$ cat src/rtl/sram_sum_ctrl.sv
// sram_sum_ctrl -- scan-and-sum sequencer for a small asynchronous SRAM.
//
// On an accepted start it reads consecutive words from base_adr, one per
// clock, adding each word to a 16-bit sum until the terminator word appears.
// The sum is then written back, low byte first, to RESULT_ADR and
// RESULT_ADR+1. If 2^AW words are read without finding a terminator, the
// scan stops with err set and nothing is written. Every output comes
// straight from a flop, so the combinational SRAM always sees strobes that
// are stable for a full cycle.
//
// Ports:
//   clk       in   rising-edge clock
//   rst_n     in   asynchronous active-low reset
//   start     in   begin a scan (only honoured in IDLE)
//   base_adr  in   first address to read, latched on an accepted start
//   busy      out  high while reading or writing the result
//   done      out  one-cycle pulse at the end of every scan
//   err       out  scan ended without a terminator (held until next start)
//   sum       out  accumulated sum (held until next start)
//   count     out  number of non-terminator words summed
//   mem_adr   out  SRAM address
//   mem_rd    out  SRAM read strobe
//   mem_wr    out  SRAM write strobe (never high together with mem_rd)
//   mem_d     out  SRAM write data
//   mem_q     in   SRAM read data
module sram_sum_ctrl #(
  parameter int              AW         = 6,
  parameter int              DW         = 8,
  parameter int              SW         = 16,
  parameter logic [DW-1:0]   TERM       = 8'hFF,
  parameter int              RESULT_ADR = 60
) (
  input  logic          clk,
  input  logic          rst_n,
  input  logic          start,
  input  logic [AW-1:0] base_adr,
  output logic          busy,
  output logic          done,
  output logic          err,
  output logic [SW-1:0] sum,
  output logic [AW:0]   count,
  output logic [AW-1:0] mem_adr,
  output logic          mem_rd,
  output logic          mem_wr,
  output logic [DW-1:0] mem_d,
  input  logic [DW-1:0] mem_q
);

  typedef enum logic [2:0] {
    IDLE  = 3'd0,
    READ  = 3'd1,
    WR_LO = 3'd2,
    WR_HI = 3'd3,
    DONE  = 3'd4
  } state_t;

  localparam logic [AW-1:0] RES_LO   = AW'(RESULT_ADR);
  localparam logic [AW-1:0] RES_HI   = AW'(RESULT_ADR + 1);
  localparam logic [AW-1:0] PTR_ONE  = AW'(1);
  localparam logic [AW-1:0] ADR_ZERO = AW'(0);
  localparam logic [AW:0]   CNT_ONE  = (AW+1)'(1);
  localparam logic [AW:0]   CNT_ZERO = (AW+1)'(0);
  // Count value just before the last possible non-terminator word.
  localparam logic [AW:0]   CNT_LAST = (AW+1)'((2 ** AW) - 1);
  localparam logic [SW-1:0] SUM_ZERO = SW'(0);

  state_t          state_r, state_s;
  logic [AW-1:0]   ptr_r, ptr_s;
  logic [SW-1:0]   sum_s;
  logic [AW:0]     count_s;
  logic [AW-1:0]   adr_s;
  logic [DW-1:0]   d_s;
  logic            rd_s, wr_s, err_s, done_s, busy_s;

  // Next-state and next-output logic; every register holds unless changed.
  always_comb begin
    state_s = state_r;
    ptr_s   = ptr_r;
    sum_s   = sum;
    count_s = count;
    err_s   = err;
    adr_s   = mem_adr;
    rd_s    = mem_rd;
    wr_s    = mem_wr;
    d_s     = mem_d;
    done_s  = 1'b0;
    case (state_r)
      IDLE: begin
        if (start) begin
          ptr_s   = base_adr;
          sum_s   = SUM_ZERO;
          count_s = CNT_ZERO;
          err_s   = 1'b0;
          adr_s   = base_adr;
          rd_s    = 1'b1;
          wr_s    = 1'b0;
          state_s = READ;
        end else begin
          rd_s = 1'b0;
          wr_s = 1'b0;
        end
      end
      READ: begin
        if (mem_q == TERM) begin
          // Drop rd in the same edge that raises wr: the SRAM favours rd.
          rd_s    = 1'b0;
          wr_s    = 1'b1;
          adr_s   = RES_LO;
          d_s     = sum[DW-1:0];
          state_s = WR_LO;
        end else begin
          sum_s   = sum + SW'(mem_q);
          count_s = count + CNT_ONE;
          ptr_s   = ptr_r + PTR_ONE;
          adr_s   = ptr_r + PTR_ONE;
          if (count == CNT_LAST) begin
            // Whole memory read without a terminator: abort, no write-back.
            rd_s    = 1'b0;
            err_s   = 1'b1;
            state_s = DONE;
          end else begin
            rd_s = 1'b1;
          end
        end
      end
      WR_LO: begin
        adr_s   = RES_HI;
        d_s     = sum[DW +: DW];
        wr_s    = 1'b1;
        state_s = WR_HI;
      end
      WR_HI: begin
        wr_s    = 1'b0;
        adr_s   = ADR_ZERO;
        state_s = DONE;
      end
      DONE: begin
        // done is registered, so it is visible in the cycle after DONE.
        done_s  = 1'b1;
        state_s = IDLE;
      end
      default: begin
        rd_s    = 1'b0;
        wr_s    = 1'b0;
        state_s = IDLE;
      end
    endcase
    busy_s = (state_s == READ) || (state_s == WR_LO) || (state_s == WR_HI);
  end

  // State, pointer and registered outputs; reset clears strobes immediately.
  always_ff @(posedge clk or negedge rst_n) begin
    if (!rst_n) begin
      state_r <= IDLE;
      ptr_r   <= ADR_ZERO;
      busy    <= 1'b0;
      done    <= 1'b0;
      err     <= 1'b0;
      sum     <= SUM_ZERO;
      count   <= CNT_ZERO;
      mem_adr <= ADR_ZERO;
      mem_rd  <= 1'b0;
      mem_wr  <= 1'b0;
      mem_d   <= DW'(0);
    end else begin
      state_r <= state_s;
      ptr_r   <= ptr_s;
      busy    <= busy_s;
      done    <= done_s;
      err     <= err_s;
      sum     <= sum_s;
      count   <= count_s;
      mem_adr <= adr_s;
      mem_rd  <= rd_s;
      mem_wr  <= wr_s;
      mem_d   <= d_s;
    end
  end

endmodule
$ cat config.mk
export PLATFORM = ihp-sg13g2
export DESIGN_NAME = sram_sum_ctrl
export DESIGN_NICKNAME = d
export VERILOG_FILES = /design/src/rtl/sram_sum_ctrl.sv
export SDC_FILE = /design/constraint.sdc
export NUM_CORES = 1
export LEC_CHECK = 0
export ABC_AREA = 0
export BUFFER_PORTS_ARGS = -buffer_cell sg13g2_buf_2
export CAP_MARGIN = 20
export CORE_ASPECT_RATIO = 1.5
export CORE_MARGIN = 20
export CORE_UTILIZATION = 28
export DETAILED_ROUTE_END_ITERATION = 8
export GPL_ROUTABILITY_DRIVEN = 1
export SLEW_MARGIN = 20
export SYNTH_ARGS = -nofsm -noshare
export SYNTH_HDL_FRONTEND = slang
export SYNTH_SLANG_ARGS = --single-unit
$ cat constraint.sdc
create_clock -name clk -period 2.5 [get_ports clk]
set_input_delay 0.5 -clock clk [delete_from_list [all_inputs] [get_ports clk]]
set_output_delay 0.5 -clock clk [all_outputs]
set_load 0.02 [all_outputs]
==> results.tsv, run 1 <==
metric	value	unit
Netlist cell types	34	
n_diodes	0	
largest net degree at the start of global routing	9	
htree depth	3	
HPWL after DPL	9160	µm
gr usage total	5.04	%
final setup TNS	0	ps
I/O Pins	59	
Syn Inst Count	337	
# Taps	0	
post-cts resize count	0	
Yosys reg bits	51	
prevailing post-synth register cell	dfrbpq_1	
worst vdd ir	3.78	mV
Crit path top cell by count	nand2_1	
Crit Path Category	in -> reg	
vias in the first global route	2574	
Max Slew Vio Count	0	
global route overflow	0	
Skew-Pair Late Insertion Delay	180	ps
Core Util, Final	33.3	%
CP delay by family, top	simple AND/OR/NAND/NOR gates	
share of layout cells above drive strength 1	17.5	%
Area Growth Syn to Fin	15.3	%
Non-Filler Instances	422	
WL Metal2	6620	µm
clock sinks	51	
Hold Path Origin	mem_d[6]	
initial antenna violation count	0	
Worst Max-Slew Pin Slew	345	ps
period utilization	64.3	%
Slew headroom	86.3	%
CP Max Fanout	8	
dpl cells	408	
CP Buf/Inv Count	2	
commonest non-fill, non-tap cell in the layout	buf_2	
Post-route DRC	0	
clk slew on worst S/H paths	30	ps
port bufs	58	
reg2reg setup slack	950	ps
CTS Buf Count	9	
Worst Path Arrival	1660	ps
CORE AREA	0.0181	mm²
WP data required	2550	ps
Post-Route WL	11500	µm
worst-case reg-to-reg path depth	6	
r2r startpoint	state_r[1]	
RSZ-0062 raised after global routing	false	
final setup violation count	0	
fin crit period	1610	ps
Hold Path Depth	2	
critical path, cell by cell	buf_2 > nand4_1 > nor2_1 > nand2_1 > and3_1 > buf_1 > nand2_1 > nand3b_1 > o21ai_1	
Ys Warns	1	
syn nets	354	
Detailed Routing Iterations Pass 1	4	
routed vias/inst	6.20	
NumNets Final	436	
gpl congestion	0.525	
crit start category	primary input	
cts hold-fix bufs	0	
Rows	43	
f_max	622	MHz
Routed WL per cell	27.4	µm
slowest stage cell, crit path	nor2_1	
Starting Density	28.9	%
status	complete, no violations	
Cell Area, Synth	0.00523	mm²
die width	152	µm
max_cap viols	0	
Die Y	207	µm
PD cells	568	mW/mm²
Critical Path Max Stage Delay	180	ps
syn avg cell area	15.5	µm²
post-route ant nets	0	
first-pass GRT wire length	17600	µm
Metal4 Wirelength	203	µm
most frequent cells in the layout	buf_2 (59), dfrbpq_1 (51), nor2_1 (43), inv_1 (33)	
total number of vias	2616	
FF-to-FF End	sum[15]	
Hold Fails Final Rpt	0	
worst-case hold path end point	mem_d[6]	
hold_ws	289	ps
Worst setup EP type	register	
register area share after synthesis	47.8	%
drt initial violations	71	
Clock Root Buffer	buf_8	
clock skew	3.45	ps
max-fanout violation count	0	
WL Metal3	4720	µm
Hold Crit Class	reg -> reg	
die area	0.0314	mm²
Pwr Total	0.00343	W
# Post-CTS Setup Buffers	0	
clk buf depth	2	
Leak Pwr	775	nW
CTS tree	done	
## report_power, final
group	switching (W)	internal (W)
combinational	0.000691	0.000521
clock	0.000207	0.000271
sequential	0.000197	0.00154
total	0.00109	0.00233
## how the worst max path moves through the flow
stage / startpoint / end / slack [ps] / cells after the start
final: mem_q[4] / err / 890 / 9
after global routing: state_r[1] / sum[15] / 760 / 6
after CTS: mem_q[4] / err / 900 / 9
after detailed placement: mem_q[4] / err / 720 / 9
after global placement: mem_q[4] / count[2] / 720 / 9
after floorplan: mem_q[1] / sum[10] / 1010 / 7
## sequential cells by signal, summed over array words and instances, names as in the netlist
register and count:
mem_rd 1, done 1, busy 1, sum 16, ptr_r 6, count 7, state_r 3, mem_d 8
mem_adr 6, err 1, mem_wr 1
## through the flow
step	instance area, µm²	setup slack (ps)
finish	6030	893
global route	6030	759
detailed placement	5790	718
global placement	5790	717
CTS	6030	904
floorplan	5230	1010
## cells by family (layout without fill, tap and decap cells)
kind of cell / after synthesis / in the layout / share of synthesized area (%)
and+or+nand+nor: 149 / 149 / 25.5
DFF: 51 / 51 / 47.8
xor gates and xnor gates: 16 / 16 / 4.44
buffers and inverters: 41 / 126 / 5.90
muxes: 6 / 6 / 2.08
AOI/OAI and AO/OA: 74 / 74 / 14.3
## synthesized netlist by cell type, types with 3 or more instances
| master | instances | area (µm²) |
|---|---|---|
| dfrbpq_1 | 51 | 2500 |
| nor2_1 | 43 | 312 |
| inv_1 | 28 | 152 |
| a21oi_1 | 26 | 236 |
| o21ai_1 | 26 | 236 |
| nand2_1 | 25 | 181 |
| nand3_1 | 16 | 145 |
| nand2b_1 | 13 | 118 |
| a22oi_1 | 10 | 108 |
| nor3_1 | 9 | 81.6 |
| xnor2_1 | 9 | 131 |
| nand4_1 | 8 | 87.1 |
| and3_1 | 7 | 88.9 |
| xor2_1 | 7 | 102 |
| a221oi_1 | 6 | 87.1 |
| mux2_1 | 6 | 109 |
| a21o_1 | 5 | 63.5 |
| and2_1 | 5 | 45.4 |
| nor2b_1 | 5 | 45.4 |
| buf_1 | 4 | 29.0 |
| buf_2 | 4 | 36.3 |
| buf_4 | 3 | 43.5 |
| nand3b_1 | 3 | 38.1 |
| or3_1 | 3 | 38.1 |
## routing by layer
layer   part of all wire, %  up-vias  global-route usage (%)
Metal5                    0        -                       0
Metal4                  1.8        0                       0
Metal3                   41       52                    7.06
Metal2                   57     1199                    14.1
Metal1                    -     1365                       -
## layout make-up
class | count | area (µm²)
fillers | 1222 | 12100
clock inverters | 5 | 27.2
flip-flops and latches | 51 | 2500
inverters | 28 | 152
repair buffers | 84 | 717
clock buffers | 9 | 212
multi-input cells | 245 | 2420
## tightest hold or removal path, stage by stage (launching register included)
cell and delay [ps]:
dfrbpq_1 180, inv_1 30, a21oi_1 50
(Power assumes the default switching activity.)
==> inputs of run 2 (changes only) <==
Clock period 2.5 ns to 1.3 ns, I/O delays scaled along.
==> results.tsv, run 2 (synthesized netlist as in run 1, its figures left out) <==
metric	value	unit	change
gpl congestion	0.520		-0.93%
pre-CTS WS	-120	ps	-837 ps
Routed WL per cell	26.5	µm	-3.2%
final setup TNS	0	ps	unchanged
Critical Path Max Stage Delay	200	ps	+20 ps
routed vias/inst	5.93		-4.4%
drt initial violations	125		+76%
final setup violation count	0		unchanged
worst-case reg-to-reg path depth	9		+3
max reg flops	16		unchanged
Pwr Total	0.00691	W	+100%
Crit Path Category	reg -> reg		
status	complete, no violations		
Non-Filler Instances	468		+11%
WP data required	1350	ps	-1200 ps
Worst Path Arrival	1280	ps	-380 ps
worst vdd ir	9.48	mV	+150%
clock skew	3.02	ps	-0.423 ps
first-pass GRT wire length	18800	µm	+6.9%
Largest regs	sum x16, mem_d x8, count x7		
final setup margin	74.0	ps	-819 ps
Starting Density	28.9	%	unchanged
max-fanout violation count	0		unchanged
total number of vias	2774		+6.0%
Worst setup EP type	register		
Post-route DRC	0		unchanged
fill count	1193		-2.4%
Skew-Pair Late Insertion Delay	180	ps	about the same
RSZ-0062 raised after global routing	true		
Max Slew Vio Count	0		unchanged
Rows	43		unchanged
slowest stage cell, crit path	dfrbpq_2		
f_max	816	MHz	
CP delay by family, top	simple AND/OR/NAND/NOR gates		
PD cells	1070	mW/mm²	+87%
crit start category	register		
reg2reg setup slack	70	ps	-880 ps
vias in the first global route	2756		+7.1%
Detailed Routing Iterations Pass 1	4		unchanged
Hold Crit Class	reg -> reg		
commonest non-fill, non-tap cell in the layout	buf_2		
CTS Buf Count	9		unchanged
htree depth	3		unchanged
most frequent cells in the layout	buf_2 (63), buf_1 (59), dfrbpq_1 (48), nor2_1 (41), inv_1 (33)		
CP Max Fanout	3		-5
Clock Root Buffer	buf_8		
Core Util, Final	35.8	%	+2.5 points
FF-to-FF End	sum[6]		
Sequential cell area	0.00250	mm²	+0.22%
CP Buf/Inv Count	2		unchanged
port bufs	58		unchanged
share of layout cells above drive strength 1	20.5	%	+3.0 points
Hold Fails Final Rpt	0		unchanged
largest net degree at the start of global routing	9		unchanged
n_diodes	0		unchanged
r2r startpoint	sum[1]		
CORE AREA	0.0181	mm²	unchanged
post-route ant nets	0		unchanged
gr usage total	5.45	%	+0.40 points
CTS tree	done		
period utilization	94.3	%	
global route overflow	0		unchanged
clk slew on worst S/H paths	30	ps	about the same
max_cap viols	0		unchanged
dpl cells	450		+10%
fin crit period	1230	ps	
die width	152	µm	unchanged
Worst Max-Slew Pin Slew	458	ps	+114 ps
clock sinks	51		unchanged
die area	0.0314	mm²	unchanged
Die Y	207	µm	unchanged
# Taps	0		unchanged
Multi-input gate area	0.00245	mm²	+1.3%
Slew headroom	81.7	%	-4.5 points
Leak Pwr	756	nW	-2.4%
Hold Path Depth	2		unchanged
cts hold-fix bufs	0		unchanged
worst-case hold path end point	mem_d[3]		
critical path, cell by cell	a22oi_1 > or3_1 > nand3_1 > buf_2 > nand3_1 > buf_1 > and3_1 > or3_1 > a22oi_1		
I/O Pins	59		unchanged
Hold Path Origin	mem_d[3]		
initial antenna violation count	0		unchanged
Post-Route WL	12400	µm	+7.3%
HPWL after DPL	9900	µm	+8.1%
NumNets Final	482		+11%
clk buf depth	2		unchanged
largest register by flop count	sum		
Area Growth Syn to Fin	24.0	%	
## run 2: cell count changes in the layout (fill, tap and decap cells not counted), sizes merged
cell,delta
buf,+46
## run 2: tightest hold or removal path: cells and delay by family, from the launching register on
family          cells  cell delay (ps)
compound gates      1               50
buf+inv             1               30
flops               1              170
## run 2: routing by layer
metal   up-vias  share of wire, %  track usage (%)  wire length [µm]
Metal3       67                40             7.54              5000
Metal4        0               2.6           0.0447               327
Metal5        -                 0                0                 0
Metal2     1250                57             15.3              7060
Metal1     1457                 -                -                 -
## run 2: worst max-delay path by stage
stage / start / to / slack, ps / cells after the start
2_1_floorplan: sum[1] / sum[10] / 7 / 7
3_3_place_gp: mem_q[1] / sum[7] / -70 / 10
5_1_grt: sum[1] / sum[10] / -4 / 7
6_report: sum[1] / sum[6] / 70 / 9
4_1_cts: sum[1] / sum[6] / 10 / 9
3_5_place_dp: mem_q[1] / sum[6] / -120 / 10
## run 2: timing repair
item / CTS / global route
hold endpoints to repair: 0 / 0
setup buffers: 0 / 4
resized for setup: 0 / 13
endpoints found under the setup margin: 0 / 25
## run 2: cell type report
| type | instances | share of cell area (%) |
|---|---|---|
| Timing Repair Buffer | 130 | 17.5 |
| Multi-Input combinational cell | 245 | 37.8 |
| Sequential cell | 51 | 38.6 |
| Inverter | 28 | 2.35 |
| Clock inverter | 5 | 0.420 |
| Clock buffer | 9 | 3.27 |
## run 2: report_power, final
group | internal, W | switching [W]
clock | 0.000521 | 0.000398
combinational | 0.00121 | 0.00147
sequential | 0.00297 | 0.000345
## run 2: metrics by stage
stage,hold slack (ps),cell area [µm²]
4_1_cts,282,6410
5_1_grt,282,6480
3_3_place_gp,283,6170
2_1_floorplan,305,5230
3_5_place_dp,279,6170
6_report,284,6480
==> inputs of run 3 (changes only) <==
Clock period 1.3 ns to 1.45 ns, I/O delays scaled along.
==> results.tsv, run 3 (synthesized netlist as in run 1, its figures left out) <==
metric	value	unit	change
Internal	0.00410	W	-13%
Multi-input gate area	0.00242	mm²	-1.3%
Non-Filler Instances	439		-6.2%
global route overflow	0		unchanged
# Taps	0		unchanged
Detailed Routing Iterations Pass 1	4		unchanged
RSZ-0062 raised after global routing	false		
Clk network pwr share	13.9	%	+0.6 points
PD cells	974	mW/mm²	-8.5%
Crit path depth	7		-2
commonest non-fill, non-tap cell in the layout	buf_2		
cts hold-fix bufs	0		unchanged
Critical Path Max Stage Delay	230	ps	+30 ps
CORE AREA	0.0181	mm²	unchanged
share of power burned in combinational logic	37.0	%	-1.7 points
# Post-CTS Setup Buffers	0		unchanged
Net Sw Frac	32.1	%	+0.12 points
largest register by flop count	sum		
worst vdd ir	11.0	mV	+16%
fin crit period	1310	ps	+84.9 ps
Skew-Pair Late Insertion Delay	180	ps	about the same
clk slew on worst S/H paths	30	ps	about the same
CP delay by family, top	simple AND/OR/NAND/NOR gates		
clk buf depth	2		unchanged
n_diodes	0		unchanged
initial antenna violation count	0		unchanged
Largest regs	sum x16, mem_d x8, count x7		
die width	152	µm	unchanged
Flop pwr share	49.1	%	+1.2 points
clock skew	5.67	ps	+2.64 ps
most frequent cells in the layout	buf_2 (63), dfrbpq_1 (51), nor2_1 (43), buf_1 (35), inv_1 (33)		
NetSw	0.00194	W	-12%
Worst Path Arrival	1370	ps	+90 ps
Slew headroom	88.1	%	+6.3 points
total number of vias	2723		-1.8%
Crit Path Category	reg -> reg		
max_cap viols	0		unchanged
pre-CTS WS	0.859	ps	+120 ps
Post-route DRC	0		unchanged
Routed WL per cell	27.4	µm	+3.4%
Post-Route WL	12000	µm	-3.0%
Leak Pwr	768	nW	+1.6%
gr usage total	5.31	%	-0.13 points
period utilization	90.4	%	-3.9 points
critical path, cell by cell	nand2b_2 > nor2_1 > buf_1 > nand2b_1 > buf_8 > or4_1 > nand4_1		
slowest stage cell, crit path	dfrbpq_1		
port bufs	58		unchanged
final setup margin	139	ps	+65.1 ps
NumNets Final	453		-6.0%
I/O Pins	59		unchanged
post-cts resize count	0		unchanged
f_max	763	MHz	-6.5%
Worst Max-Slew Pin Slew	300	ps	-159 ps
HPWL after DPL	9560	µm	-3.5%
Final Cell Area	0.00620	mm²	-4.4%
status	complete, no violations		
clock sinks	51		unchanged
Hold Path Depth	2		unchanged
vias in the first global route	2774		+0.65%
share of layout cells above drive strength 1	18.5	%	-2.1 points
routed vias/inst	6.20		+4.6%
Hold Fails Final Rpt	0		unchanged
Max Slew Vio Count	0		unchanged
Sequential cell area	0.00250	mm²	-0.22%
drt initial violations	110		-12%
Worst setup EP type	register		
hold_ws	289	ps	+4.89 ps
largest net degree at the start of global routing	9		unchanged
max-fanout violation count	0		unchanged
dpl cells	425		-5.6%
CP Max Fanout	7		+4
final setup TNS	0	ps	unchanged
Area Growth Syn to Fin	18.6	%	
Clock Root Buffer	buf_8		
Die Y	207	µm	unchanged
post-route ant nets	0		unchanged
first-pass GRT wire length	18400	µm	-2.1%
crit start category	register		
htree depth	3		unchanged
final setup violation count	0		unchanged
Rows	43		unchanged
CTS tree	done		
gpl congestion	0.526		+1.1%
worst-case reg-to-reg path depth	7		-2
die area	0.0314	mm²	unchanged
placed inst area	0.00596	mm²	-3.4%
CTS Buf Count	9		unchanged
max reg flops	16		unchanged
WP data required	1510	ps	+160 ps
Starting Density	28.9	%	unchanged
fill count	1212		+1.6%
CP Buf/Inv Count	2		unchanged
Hold Crit Class	reg -> reg		
[run 3: changes by cell type in the layout (fill, tap and decap cells not counted), sizes merged]
cell and change:
buf -29
[run 3: power groups by stage]
stage	sequential (W)	combinational [W]	clock [W]
after floorplan	0.00317	0.00122	0
after global placement	0.00298	0.00221	0
after detailed placement	0.00299	0.00226	0
after CTS	0.00297	0.00227	0.000856
after global routing	0.00302	0.00248	0.000906
final	0.00297	0.00224	0.000838
[run 3: path summary, 6_finish.rpt]
path	from	slack [ps]	endpoint
worst max-delay path	state_r[0]	140	sum[5]
worst min-delay path	mem_d[0]	290	mem_d[0]
worst max register to register	state_r[0]	140	sum[5]
worst min register to register	mem_d[0]	290	mem_d[0]
max in group asynchronous	rst_n	700	count[3]
min in group asynchronous	rst_n	370	sum[5]
[run 3: area by class of cell]
type	count	area share [%]
flip-flops and latches	51	40.3
repair buffers	101	14.3
inverters	28	2.46
clock inverters	5	0.439
clock buffers	9	3.42
multi-input cells	245	39.1
[run 3: stage by stage]
| step | total power (W) | util, % |
|---|---|---|
| finish | 0.00604 | 34.3 |
| floorplan | 0.00438 | - |
| global placement | 0.00519 | 32.9 |
| global route | 0.00641 | 34.3 |
| detailed placement | 0.00525 | 32.9 |
| CTS | 0.00610 | 34.3 |
[run 3: layer usage]
layer	vias to the layer above	wire (µm)	global-route usage, %
Metal2	1257	6880	14.9
Metal1	1404	-	-
Metal5	-	0	0
Metal4	0	252	0
Metal3	62	4890	7.43
[run 3: tightest hold or removal path: cells and delay by family, from the launching register on]
kind | cells | cell delay, ps
AO/OA/AOI/OAI | 1 | 50
buffers and inverters | 1 | 30
flip-flops | 1 | 170
